`src/rtl/apb_master.sv`:
```
// apb_master: single-outstanding APB requester.
// Accepts one command on a valid/ready handshake and runs it as an APB
// SETUP/ACCESS transfer. The result is returned on a response handshake.
// A wait-state timeout stops a hung slave from stalling the requester.
module apb_master #(
    parameter int ADDR_WIDTH     = 32,
    parameter int DATA_WIDTH     = 32,
    parameter int TIMEOUT_CYCLES = 16
) (
    input  logic                  CLK,
    input  logic                  RST,
    input  logic                  cmd_valid,
    output logic                  cmd_ready,
    input  logic                  cmd_write,
    input  logic [ADDR_WIDTH-1:0] cmd_addr,
    input  logic [DATA_WIDTH-1:0] cmd_wdata,
    output logic                  rsp_valid,
    input  logic                  rsp_ready,
    output logic [DATA_WIDTH-1:0] rsp_rdata,
    output logic                  rsp_error,
    output logic                  rsp_timeout,
    output logic                  PSEL,
    output logic                  PENABLE,
    output logic                  PWRITE,
    output logic [ADDR_WIDTH-1:0] PADDR,
    output logic [DATA_WIDTH-1:0] PWDATA,
    input  logic [DATA_WIDTH-1:0] PRDATA,
    input  logic                  PREADY,
    input  logic                  PSLVERR
);

    localparam int CNT_RAW = $clog2(TIMEOUT_CYCLES + 1);
    localparam int CNT_W   = (CNT_RAW < 1) ? 1 : CNT_RAW;
    localparam bit TO_EN   = (TIMEOUT_CYCLES != 0);
    // Count value seen on the last permitted wait cycle.
    localparam logic [CNT_W-1:0] CNT_LAST = CNT_W'((TIMEOUT_CYCLES == 0) ? 0 : TIMEOUT_CYCLES - 1);
    localparam logic [CNT_W-1:0] CNT_MAX  = '1;

    typedef enum logic [1:0] {
        IDLE   = 2'd0,
        SETUP  = 2'd1,
        ACCESS = 2'd2,
        RESP   = 2'd3
    } state_t;

    state_t                  state_q, state_d;
    logic [CNT_W-1:0]        cnt_q;
    logic                    write_q;
    logic [ADDR_WIDTH-1:0]   addr_q;
    logic [DATA_WIDTH-1:0]   wdata_q;
    logic [DATA_WIDTH-1:0]   rdata_q;
    logic                    error_q;
    logic                    timeout_q;
    logic                    timeout_hit;

    // The final permitted wait cycle with PREADY still low aborts the transfer.
    // PREADY high on that same cycle completes the transfer normally.
    assign timeout_hit = TO_EN && (state_q == ACCESS) && !PREADY && (cnt_q == CNT_LAST);

    // State register.
    always_ff @(posedge CLK) begin
        if (RST) state_q <= IDLE;
        else     state_q <= state_d;
    end

    // Next-state logic.
    always_comb begin
        state_d = state_q;
        case (state_q)
            IDLE:    if (cmd_valid)             state_d = SETUP;
            SETUP:                              state_d = ACCESS;
            ACCESS:  if (PREADY || timeout_hit) state_d = RESP;
            RESP:    if (rsp_ready)             state_d = IDLE;
            default:                            state_d = IDLE;
        endcase
    end

    // Outputs are decoded from the state only. cmd_ready is also masked while reset is held.
    always_comb begin
        cmd_ready = (state_q == IDLE) && !RST;
        PSEL      = (state_q == SETUP) || (state_q == ACCESS);
        PENABLE   = (state_q == ACCESS);
        rsp_valid = (state_q == RESP);
    end

    // Command capture and wait counter.
    always_ff @(posedge CLK) begin
        if (RST) begin
            write_q <= 1'b0;
            addr_q  <= '0;
            wdata_q <= '0;
            cnt_q   <= '0;
        end else begin
            if (state_q == IDLE && cmd_valid) begin
                write_q <= cmd_write;
                addr_q  <= cmd_addr;
                wdata_q <= cmd_wdata;
            end
            if (state_q == SETUP)
                cnt_q <= '0;
            else if (state_q == ACCESS && !PREADY && cnt_q != CNT_MAX)
                cnt_q <= cnt_q + CNT_W'(1);
        end
    end

    // Response registers are loaded only when ACCESS ends.
    // They stay stable through RESP.
    always_ff @(posedge CLK) begin
        if (RST) begin
            rdata_q   <= '0;
            error_q   <= 1'b0;
            timeout_q <= 1'b0;
        end else if (state_q == ACCESS) begin
            if (PREADY) begin
                rdata_q   <= write_q ? '0 : PRDATA;
                error_q   <= PSLVERR;
                timeout_q <= 1'b0;
            end else if (timeout_hit) begin
                rdata_q   <= '0;
                error_q   <= 1'b1;
                timeout_q <= 1'b1;
            end
        end
    end

    assign PWRITE      = write_q;
    assign PADDR       = addr_q;
    assign PWDATA      = wdata_q;
    assign rsp_rdata   = rdata_q;
    assign rsp_error   = error_q;
    assign rsp_timeout = timeout_q;

endmodule

```
`config.mk`:
```
export PLATFORM = asap7
export DESIGN_NAME = apb_master
export DESIGN_NICKNAME = d
export VERILOG_FILES = /design/src/rtl/apb_master.sv
export SDC_FILE = /design/constraint.sdc
export NUM_CORES = 1
export LEC_CHECK = 0
export BUFFER_PORTS_ARGS = -buffer_cell BUFx4_ASAP7_75t_R
export CAP_MARGIN = 15
export CORE_MARGIN = 2.5
export CORE_UTILIZATION = 30
export CORNER = TC
export CTS_CLUSTER_SIZE = 30
export DETAILED_ROUTE_END_ITERATION = 12
export GPL_ROUTABILITY_DRIVEN = 0
export SYNTH_ARGS = -nofsm -noshare
export SYNTH_HDL_FRONTEND = slang
export SYNTH_SLANG_ARGS = --single-unit
```
`constraint.sdc`:
```
# times in ps, capacitances in fF
create_clock -name CLK -period 430 [get_ports CLK]
set_input_delay 86 -clock CLK [delete_from_list [all_inputs] [get_ports CLK]]
set_output_delay 86 -clock CLK [all_outputs]
set_load 0.5 [all_outputs]
```
`asap7_excerpts/config.mk`:
```
# From asap7/config.mk (excerpt)
# A value set with ?= is a default, which the design's own settings replace.
export DONT_USE_CELLS          = *x1p*_ASAP7* *xp*_ASAP7*
export DONT_USE_CELLS          += SDF* ICG*
export IO_PLACER_H             ?= M4
export IO_PLACER_V             ?= M5
export MIN_ROUTING_LAYER       ?= M2
export MIN_CLK_ROUTING_LAYER   ?= M4
export MAX_ROUTING_LAYER       ?= M7
```
`asap7_excerpts/tech.lef`:
```
# From asap7/lef/asap7_tech_1x_201209.lef (excerpt)
LAYER M2
  TYPE ROUTING ;
  DIRECTION HORIZONTAL ;
  WIDTH 0.018 ;
  PITCH 0.045 0.036 ;
END M2
LAYER M3
  TYPE ROUTING ;
  DIRECTION VERTICAL ;
  PITCH 0.036 ;
  WIDTH 0.018 ;
END M3
LAYER M4
  TYPE ROUTING ;
  DIRECTION HORIZONTAL ;
  PITCH 0.048 ;
  WIDTH 0.024 ;
END M4
LAYER M5
  TYPE ROUTING ;
  DIRECTION VERTICAL ;
  PITCH 0.048 ;
  WIDTH 0.024 ;
END M5
LAYER M6
  TYPE ROUTING ;
  DIRECTION HORIZONTAL ;
  PITCH 0.064 ;
  WIDTH 0.032 ;
END M6
LAYER M7
  TYPE ROUTING ;
  DIRECTION VERTICAL ;
  PITCH 0.064 ;
  WIDTH 0.032 ;
  TYPE ROUTING ;
  DIRECTION VERTICAL ;
END M7
# From asap7/lef/asap7sc7p5t_28_R_1x_220121a.lef (excerpt)
SITE asap7sc7p5t
  CLASS CORE ;
  SIZE 0.054 BY 0.270 ;
END asap7sc7p5t
```
`asap7_excerpts/setRC.tcl`:
```
# From asap7/setRC.tcl (excerpt)
# Resistance in kohm and capacitance in fF, per um of wire. Final timing uses extracted values instead.
set_layer_rc -layer M2 -resistance 4.62311E-02 -capacitance 1.84542E-01
set_layer_rc -layer M3 -resistance 3.63251E-02 -capacitance 1.53955E-01
set_layer_rc -layer M4 -resistance 2.03083E-02 -capacitance 1.89434E-01
set_layer_rc -layer M5 -resistance 1.93005E-02 -capacitance 1.71593E-01
set_layer_rc -layer M6 -resistance 1.18619E-02 -capacitance 1.76146E-01
set_layer_rc -layer M7 -resistance 1.25311E-02 -capacitance 1.47030E-01
set_wire_rc -signal -resistance 3.23151E-02 -capacitance 1.73323E-01
set_wire_rc -clock -resistance 5.13971E-02 -capacitance 1.44549E-01
```
`asap7_excerpts/cells.lib`:
```
/* Excerpt of the cell library that the flow read, with its values unchanged. It holds, for a
   selection of cell families, the type with the most instances after synthesis of run 1. Some cells
   of the worst setup path after layout of run 1 are included. Some of that path's arcs have their
   delay table, in full. Units and nominal conditions, the same in each file, are given once.
   Everything else is left out. */
/* asap7/lib/NLDM/asap7sc7p5t_INVBUF_RVT_TT_nldm_220122.lib.gz */
library (asap7sc7p5t_INVBUF_RVT_TT_nldm_211120) {
  delay_model : table_lookup;
  capacitive_load_unit (1,ff);
  leakage_power_unit : "1pW";
  time_unit : "1ps";
  voltage_unit : "1V";
  nom_temperature : 25;
  nom_voltage : 0.7;
  operating_conditions (PVT_0P7V_25C) {
    process : 1;
    temperature : 25;
    voltage : 0.7;
  }
  cell (INVx1_ASAP7_75t_R) {
    area : 0.04374;
    leakage_power () {
      value : 51.1588;
    }
    pin (Y) {
      direction : output;
      function : "!A";
    }
    pin (A) {
      direction : input;
      capacitance : 0.619928;
    }
  }
}
/* asap7/lib/NLDM/asap7sc7p5t_OA_RVT_TT_nldm_211120.lib.gz */
library (asap7sc7p5t_OA_RVT_TT_nldm_211120) {
  cell (OA211x2_ASAP7_75t_R) {
    area : 0.11664;
    leakage_power () {
      value : 158.446;
    }
    pin (Y) {
      direction : output;
      function : "(A1 * B * C) + (A2 * B * C)";
    }
    pin (A1) {
      direction : input;
      capacitance : 0.488092;
    }
    pin (A2) {
      direction : input;
      capacitance : 0.516908;
    }
    pin (B) {
      direction : input;
      capacitance : 0.393812;
    }
    pin (C) {
      direction : input;
      capacitance : 0.404454;
    }
  }
}
/* asap7/lib/NLDM/asap7sc7p5t_SEQ_RVT_TT_nldm_220123.lib */
library (asap7sc7p5t_SEQ_RVT_TT_nldm_220123) {
  lu_table_template (delay_template_7x7) {
    variable_1 : input_net_transition;
    variable_2 : total_output_net_capacitance;
  }
  cell (DFFHQNx1_ASAP7_75t_R) {
    area : 0.2916;
    leakage_power () {
      value : 229.737;
    }
    pin (QN) {
      direction : output;
      function : "IQN";
      timing () {
        related_pin : "CLK";
        timing_sense : non_unate;
        timing_type : rising_edge;
        cell_fall (delay_template_7x7) {
          index_1 ("5, 10, 20, 40, 80, 160, 320");
          index_2 ("0.72, 1.44, 2.88, 5.76, 11.52, 23.04, 46.08");
          values ( \
            "45.3965, 50.6291, 58.9449, 71.3712, 92.0028, 130.155, 205.035", \
            "47.1353, 52.3665, 60.6831, 73.1098, 93.7363, 131.906, 206.78", \
            "50.4067, 55.6394, 63.9543, 76.3841, 97.0178, 135.181, 210.049", \
            "56.0443, 61.2689, 69.5821, 82.014, 102.663, 140.816, 215.688", \
            "63.7522, 69.0054, 77.3232, 89.7627, 110.403, 148.556, 223.446", \
            "74.2208, 79.4393, 87.7537, 100.194, 120.85, 159.017, 233.905", \
            "88.24, 93.4425, 101.744, 114.199, 134.848, 173.039, 247.907" \
          );
        }
      }
    }
    pin (CLK) {
      direction : input;
      capacitance : 0.474736;
    }
    pin (D) {
      direction : input;
      capacitance : 0.558822;
    }
    ff (IQN,IQNN) {
      clocked_on : "CLK";
      next_state : "!D";
    }
  }
}
/* asap7/lib/NLDM/asap7sc7p5t_SIMPLE_RVT_TT_nldm_211120.lib.gz */
library (asap7sc7p5t_SIMPLE_RVT_TT_nldm_211120) {
  lu_table_template (delay_template_7x7_x1) {
    variable_1 : input_net_transition;
    variable_2 : total_output_net_capacitance;
  }
  cell (AND2x4_ASAP7_75t_R) {
    area : 0.1458;
    pin (Y) {
      direction : output;
      function : "(A * B)";
      timing () {
        related_pin : "A";
        timing_sense : positive_unate;
        timing_type : combinational;
        cell_rise (delay_template_7x7_x1) {
          index_1 ("5, 10, 20, 40, 80, 160, 320");
          index_2 ("2.88, 5.76, 11.52, 23.04, 46.08, 92.16, 184.32");
          values ( \
            "19.0612, 22.6542, 28.9304, 40.6716, 63.6538, 109.417, 200.8", \
            "20.2724, 23.8726, 30.1487, 41.8927, 64.878, 110.643, 202.022", \
            "22.5396, 26.1256, 32.4097, 44.1391, 67.1405, 112.907, 204.301", \
            "26.273, 29.9718, 36.3177, 48.1194, 71.1089, 116.886, 208.277", \
            "31.665, 35.4162, 41.8738, 53.7463, 76.8391, 122.658, 214.038", \
            "38.6182, 42.5711, 49.1244, 61.0611, 84.1754, 130.051, 221.479", \
            "46.8145, 51.3175, 58.1723, 70.2715, 93.3715, 139.166, 231.21" \
          );
        }
      }
    }
    pin (A) {
      direction : input;
      capacitance : 1.02282;
    }
    pin (B) {
      direction : input;
      capacitance : 0.986417;
    }
  }
  cell (NAND2x1_ASAP7_75t_R) {
    area : 0.08748;
    leakage_power () {
      value : 91.2355;
    }
    pin (Y) {
      direction : output;
      function : "(!A) + (!B)";
    }
    pin (A) {
      direction : input;
      capacitance : 0.990183;
    }
    pin (B) {
      direction : input;
      capacitance : 0.990331;
    }
  }
}
```
### Use of the excerpt's cells after synthesis of run 1

Instances and area
* INVx1: count 109, area 4.768 sq um
* DFFHQNx1: count 106, area 30.910 sq um
* OA211x2: count 67, area 7.815 sq um
* NAND2x1: count 67, area 5.861 sq um
* AND2x4: count 1, area 0.146 sq um
* other types (23): count 168, area 17.409 sq um
* total: count 518, area 66.908 sq um

### Cell delays on the worst setup path of the routed design of run 1

With extracted wires. A load is pins plus wire; the timer also models wire resistance, so a delay can differ from the table's value at that load.

* path type: reg-to-output
* clock arrival at the launching flip-flop: 67.8 ps

Arcs
* DFFHQNx1: arc CLK -> QN, edges rise -> fall, input wire delay 0.0 ps, slew at the input 33.5 ps, fanout 6, output load 6.16 fF, cell delay 81.3 ps
* INVx1: arc A -> Y, edges fall -> rise, input wire delay 0.3 ps, slew at the input 57.5 ps, fanout 3, output load 2.30 fF, cell delay 29.2 ps
* AND2x4: arc A -> Y, edges rise -> rise, input wire delay 0.2 ps, slew at the input 34.7 ps, fanout 37, output load 25.46 fF, cell delay 43.7 ps
* BUFx4: arc A -> Y, edges rise -> rise, input wire delay 3.8 ps, slew at the input 69.1 ps, fanout 1, output load 0.86 fF, cell delay 40.2 ps

* arrival: 266.5 ps
* required time: 344.0 ps
* slack: 77.5 ps

==> impl.org, run 1 <==
** Floorplan
- Initial Util :: 30.9%
- Core region area :: 217 um2
- The die is 19.9 um wide.
- Die area :: 397 um2
- Die height :: 19.9 um
- The floorplan has 54 rows.
- Total I/O pin count :: 206

** GRT
- First-pass GRT wire length :: 2.84 mm
- Global-route usage over all layers :: 5.76%
- Entering global routing, the biggest net connects 83 pins.
- Grt ovf :: 0
- Number of global-route vias before repair :: 4988

** Pwr
- Lkg Pwr :: 85.7 nW
- The clock network burns 22.3% of the power.
- Total internal power :: 0.499 mW
- Proportion of power drawn by combinational gates :: 27.0%
- Of the total power, the share spent switching nets is 29.0%.
- VDD sags by at most 1.78 mV.
- The analysis attributes to net switching a power of 0.204 mW.
- Power density over cell area :: 7880 nW/um2
- Register share of total power :: 50.7%

** Clocking
- Buffers inserted to repair hold after CTS numbered 0.
- The number of clock buffers added by TritonCTS is 9.
- Root Driver :: BUFx4
- CTS tree :: built
- Sink Count :: 106
- H-tree depth :: 3
- After clock tree synthesis, the repair step resized 0 gates.
- Postcts setup bufs :: 0
- Maximum clock path buffer count :: 2
- Clock network latency to the later pin of the worst-skew pair :: 68 ps
- Clock transition at the registers of the reported paths :: 34 ps

** Setup path
- Type of element launching the critical path :: register
- Across all register-to-register paths, the minimum setup slack is 114 ps.
- Launch instance of the worst register-to-register path :: state_q[1]
- The number of cells on the worst reg-to-reg path is 4.
- Data arrives at the worst endpoint at 267 ps.
- Worst Setup SP :: state_q[1]
- The worst setup path is captured at an output port.
- Endpoint of the worst setup timing path :: PENABLE
- The critical path is of the reg -> out type.
- STA puts the critical path data required time at 344 ps.
- Along the worst path, the maximum fanout reaches 37.
- Reg2Reg Capture Point :: rsp_rdata[15]

** Drt
- Antenna viol nets, final :: 0
- Drt first pass iters :: 4
- Mean routed wirelength per cell :: 2.39 um
- After the first detailed-routing iteration, the DRC count stood at 117.
- In the routed design, unresolved DRC markers number 0.
- Routed wire length :: 1.94 mm
- In the routed layout, each cell is associated on average with a via count of 6.29.
- The final route contains 5106 vias.

** Cells and area
- Non-filler cells, final :: 812
- Diode insertion count for antenna repair :: 0
- Share of post-route cells with drive strength above 1 :: 46.4%
- At the end of the flow the core is filled with cells to 41.2%.
- Area overhead of the layout relative to synthesis :: 33.3%
- Final-stage net count :: 802

** Synth
- Yosys attributes the largest share of cell area to DFFHQNx1 (46%), OA211x2 (12%), NAND2x1 (8.8%), INVx1 (7.1%), AND5x1 (5.8%).
- The synthesized design devotes to its leading area cell type 46.2% of total area.
- Synthesized Nets :: 621
- Largest area contributor in the netlist :: DFFHQNx1
- Sequential share of the synthesized area :: 46.2%
- The average instance in the mapped netlist occupies 0.129 um2.
- For this run, the number of Yosys warnings is 1.
- Register bit count reported by yosys :: 106
- After synthesis, the netlist uses 28 different library cells.
- Counting every instance in the synthesized netlist gives 518.
- The mapped netlist covers 66.9 um2.

** Timing
- Post-route fraction of the period consumed by the critical path :: 82.0%
- Time the worst path needs with I/O delays and setup :: 353 ps
- Number of hold violations in the final report :: 0
- Based on the critical path, the design can be clocked at up to 2840 MHz.
- Setup repair after global routing left no endpoint under its margin.
- Final count of pins violating max slew :: 0
- Final count of negative-setup-slack endpoints :: 0
- Max transition margin :: 28.6%
- At the pin with the least slew margin, the transition time is 228 ps.
- In the final timing run, aggregate negative setup slack is 0 ps.
- On the final layout, the worst clock skew is 5.26 ps.

** Status
- The flow ran to the end, and the final reports show no timing, DRC or antenna violations.

** Job
- Max-cap violations in this run came to 0.

** Place
- Placed Cells incl. Taps :: 796
- Detailed placement ended at an HPWL of 1.54 mm.
- Number of buffers added on ports :: 205

** Min path
- In this run the worst hold path is classified as in -> reg.
[power by group through the flow]
stage / Clock [mW] / Combinational, mW / Sequential, mW
after detailed placement: 0 / 0.191 / 0.369
final: 0.157 / 0.190 / 0.356
after global placement: 0 / 0.190 / 0.369
after floorplan: 0 / 0.121 / 0.365
after CTS: 0.161 / 0.192 / 0.356
after global routing: 0.169 / 0.202 / 0.358
[kinds of logic after synthesis]
family / Yosys count / share of synthesized area (%)
AOI/OAI and AO/OA: 110 / 18.4
DFF: 106 / 46.2
buffers and inverters: 152 / 13.8
and+or+nand+nor: 148 / 21.1
xor gates and xnor gates: 2 / 0.479
[layout make-up]
cell class	count	area, um2
fill	1075	127
sequential	106	30.9
multi-input combinational	260	26.8
timing repair buffer	212	21.7
inverter	110	4.83
tap	108	3.15
clock buffer	10	1.04
clock inverter	6	0.816
[flip-flops by register name, summed over array words and instances (netlist names)]
signal and cells:
PADDR 32, PWDATA 32, PWRITE 1, cnt_q 5, rsp_error 1, rsp_rdata 32, rsp_timeout 1, state_q 2
[critical path, cell delays in order, from the launching register on]
cell,delay [ps]
DFFHQNx1,81
INVx1,29
AND2x4,44
BUFx4,40
[routing by layer]
layer	wire [um]	vias to the layer above	global-route usage (%)
M1	-	2057	-
M2	723	2580	11.4
M3	653	377	8.43
M4	420	92	6.48
M5	145	0	2.78
M6	0	0	0
M7	0	-	0
[through the flow]
| stage | power (mW) | area (um2) | hold WS [ps] | setup slack [ps] |
|---|---|---|---|---|
| finish | 0.703 | 89.2 | 43.8 | 77.5 |
| global route | 0.728 | 89.2 | 38.9 | 63.9 |
| CTS | 0.709 | 89.2 | 40.9 | 73.4 |
| detailed placement | 0.560 | 87.3 | 58.6 | 116 |
| global placement | 0.559 | 87.3 | 58.6 | 120 |
| floorplan | 0.487 | 66.9 | 55.8 | 175 |
[layout by cell type, fill, tap and decap left out, types with 5 or more instances in the layout]
cell and instances:
NOR2x1 36, NAND2x1 67, DFFHQNx1 106, OA211x2 67, BUFx3 5, AND5x1 33
AO21x2 20, AO21x1 12, BUFx4 214, INVx1 109, OA21x2 5
[cells in the mapped netlist (all sizes together)]
library cell and number:
AND2 2, BUF 42, AND5 33, OR3 3, OA211 67, XOR2 1
DFFHQN 106, NOR2 36, XNOR2 1, AND3 3, AOI211 2, AOI221 1
OA21 5, OR4 2, AO21 32, NAND2 68, AOI21 1, OR2 1
OAI21 2, INV 110
[worst min-delay path by stage]
| stage | startpoint | to | slack, ps | cells after the start |
|---|---|---|---|---|
| 6_report | rsp_ready | state_q[1] | 44 | 3 |
| 3_5_place_dp | rsp_timeout | rsp_timeout | 59 | 1 |
| 4_1_cts | rsp_ready | state_q[1] | 41 | 3 |
| 2_1_floorplan | rsp_timeout | rsp_timeout | 56 | 1 |
| 3_3_place_gp | rsp_error | rsp_error | 59 | 1 |
| 5_1_grt | rsp_ready | state_q[1] | 39 | 3 |
No activity file was read; power rests on OpenSTA's default activity.
==> run 2, diff against run 1 <==
Settings changed: ABC_AREA set to 1.
Clock period 430 ps to 320 ps, I/O delays scaled along.
==> run 2 against run 1 <==
Synthesized cell count is 14% higher. Sequential power grew 45%. Sequential share of layout area fell by 3.1 points. Global-route usage fell by 0.49 points. Clock skew is 0.25 ps higher. Total power up 76%. Combinational power up 140%. First-iteration DRC count down 18%. Utilization shrank 0.32 points. Highest routed layer unchanged.
==> impl.org, run 2 <==
** Pwr
- Power density over cell area :: 12600 nW/um2
- Per report_power, the clock group accounts for 22.2% of the total.
- VDD sags by at most 3.28 mV.
- Switching power :: 0.382 mW
- Sequential cells account for 41.6% of the total power.
- Total chip power :: 1.24 mW
- Total internal power :: 0.855 mW
- The analysis attributes to cell leakage a power of 94.4 nW.
- Share of total power consumed by net switching :: 30.9%
- Proportion of power drawn by combinational gates :: 36.2%

** Cells and area
- Once layout is done, the placed cells without fillers occupy 98.2 um2.
- The post-route netlist has 44.3% of its cells at a drive strength greater than 1.
- Relative to the synthesized area, the layout overhead comes to 33.5%.
- The repair_antennas step left the layout with diodes totalling 0.
- Most frequent cells in the layout :: BUFx4 (214), INVx1 (171), DFFHQNx1 (104)
- Final-stage net count :: 890
- For this run, the share of the core covered by cells in the final layout is 40.9%.
- Leaving out fill and tap cells, the most frequent cell in the layout is BUFx4.
- Fill cells :: 1162
- Non-filler cells, final :: 906

** Setup path
- The critical path starts at state_q[0].
- Data on the critical path is required at its endpoint by 256 ps.
- The worst setup path is of the reg -> out kind.
- The worst setup path is captured at an output port.
- Crit path cell chain :: BUFx3 > XNOR2x2 > INVx1 > BUFx4
- Among all stages on the critical path, the largest delay is contributed by DFFHQNx2.
- Highest cell delay on the worst timing path :: 62 ps
- Maximum fanout encountered on the critical timing path :: 5
- Arrival time reported for the critical path endpoint :: 232 ps
- In this run the critical register-to-register path is launched from state_q[1].
- Type of element launching the critical path :: register

** Floorplan
- The initialized floorplan defines 57 standard-cell rows.
- From bottom edge to top edge, the die measures 20.7 um.
- Total I/O pin count :: 206
- The initial utilization of the core area, before any placement, comes to 30.6%.
- Die area :: 427 um2
- Core region area :: 240 um2
- The die is 20.7 um wide.

** Timing
- In this run the tightest slew margin relative to its limit is 68.2%.
- Final count of negative-setup-slack endpoints :: 0
- Number of hold violations in the final report :: 0
- Actual slew at the worst max-slew pin :: 102 ps
- Setup repair after global routing missed its margin :: false
- Worst clock skew on the final layout :: 5.52 ps
- The number of max-slew violations in the final report was 0.
- For this run, the top clock speed supported by timing is 3370 MHz.
- Time the worst path needs with I/O delays and setup :: 296 ps
- After layout, the worst path uses 92.6% of the clock period.
- Summed over all failing endpoints, the final setup total negative slack is 0 ps.

** GRT
- The first global-routing pass estimated 2.79 mm of wire.
- Entering global routing, the biggest net connects 45 pins.
- After global routing, the most crowded layer is M2.
- Global routing used 11.2% of the available M2 tracks.
- In the global route stage, M4 resource usage came out at 6.07%.
- M3 global-route usage :: 7.14%
- After global routing the overflow that remains totals 0.
- The via count of the first global-routing pass came to 4741.
- In the global route stage, overall resource usage came out at 5.27%.

** Synth
- By count the netlist is led by INVx1 (171), DFFHQNx1 (106), NAND2x1 (73), OA211x2 (65), AOI21x1 (39).
- Sequential share of the synthesized area :: 42.0%
- Summing every instance area after synthesis gives 73.5 um2.
- Cell types occupying the most area after synthesis :: DFFHQNx1 (42%), OA211x2 (10%), INVx1 (10%), NAND2x1 (8.7%), AOI21x1 (6.2%)
- For this run, the number of Yosys warnings is 1.
- A synthesized cell averages 0.124 um2.
- The number of nets in the synthesized netlist is 694.
- The synthesized design spends more area on one cell type than any other, namely DFFHQNx1.
- Async S/R FF share, synth :: 0%
- For this run, the leading register cell type out of synthesis is DFFHQNx1.
- Synthesized instance count :: 591
- Library cell with the highest instance count after synthesis :: INVx1
- Register bit count reported by yosys :: 106
- The top cell type by area accounts for 42.0% of the synthesized area.
- Synthesis instantiated 27 different standard cells from the library.

** Drt
- Detailed routing placed a total of 390 um of wire on M4.
- After detailed routing, the average wire length per cell comes to 2.05 um.
- Violation count after the first detailed-routing iteration :: 96
- M2 layer wirelength in the final routing :: 751 um
- The pre-antenna-repair detailed-routing pass consisted of 4 iterations.
- The routed design uses 598 um of M3 wire.
- Post-detailed-route via-to-cell ratio :: 5.54
- The routed layout has 5021 vias.
- Number of remaining DRC errors :: 0
- The routed design has 1.86 mm of wire.
- Antenna viol nets, final :: 0

** Clocking
- The later pin in the worst-skew pair is clocked with a latency of 68 ps.
- Sink Count :: 106
- H-tree depth :: 3
- TritonCTS created 9 clock buffers.
- In this run the deepest clock path goes through 2 buffers.
- Clock transition at the registers of the reported paths :: 33 ps
- The tree is rooted in a BUFx4.
- TritonCTS built the clock tree.

** Place
- Counting tap cells, the placed design contains a total of 888 instances.
- Port buffering added 205 buffers.
- Sum of net half-perimeters after detailed placement :: 1.52 mm
- DP Area :: 95.6 um2

** Min path
- Origin of the worst min-delay path :: RST
- The min-delay analysis places its worst path in the category in -> reg.

** Status
- Outcome :: complete, no violations

** Job
- Max-cap violations in this run came to 0.
==> run 2: metal layers <==
metal,part of all wire (%),up-vias
M7,0,-
M5,6.5,0
M2,40,2475
M4,21,89
M6,0,0
M1,-,2174
M3,32,283
==> run 2: worst max-delay path, delay by kind of cell, from the launching register on <==
kind | cells | cell delay [ps]
XOR/XNOR | 1 | 37
buffers and inverters | 3 | 64
flip-flops | 1 | 62
==> run 2: power groups by stage <==
stage                     combinational, mW  clock [mW]  sequential, mW
after floorplan                       0.296           0           0.533
after global placement                0.450           0           0.537
after detailed placement              0.449           0           0.538
after CTS                             0.458       0.281           0.515
after global routing                  0.478       0.291           0.518
final                                 0.448       0.274           0.515
==> run 2: path summary, 6_finish.rpt <==
check,end,slack (ps),cells past startpoint
max,PSEL,24,4
min,state_q[0],12,2
max reg2reg,rsp_rdata[29],49,7
min reg2reg,cnt_q[2],58,1
==> run 2: layout make-up <==
class                           count  area (um2)  share of cell area, %
Clock buffer                       11        1.79                   1.83
Tap cell                          114        3.32                   3.39
Sequential cell                   106        30.9                   31.5
Multi-Input combinational cell    273        30.6                   31.2
Inverter                          175        7.84                   7.99
Timing Repair Buffer              222        23.1                   23.5
Clock inverter                      5       0.583                  0.594
==> run 2: cell families after synthesis <==
kind of cell | share of synthesized area, %
buffers and inverters | 16.3
XOR/XNOR | 0.436
AO/OA/AOI/OAI | 23.1
flip-flops | 42.0
AND/OR/NAND/NOR | 18.1
==> run 2: metrics by stage <==
stage	hold WS [ps]	setup WS [ps]
floorplan	56.3	77.2
global placement	59.5	50.7
detailed placement	59.4	47.3
CTS	8.60	19.2
global route	7.46	13.3
finish	11.9	23.6
==> run 2: timing repair <==
action,CTS,global route
endpoints found under the setup margin,2,0
setup buffers,2,0
resized for setup,2,0
hold buffers,0,0
endpoints found under the hold margin,0,0
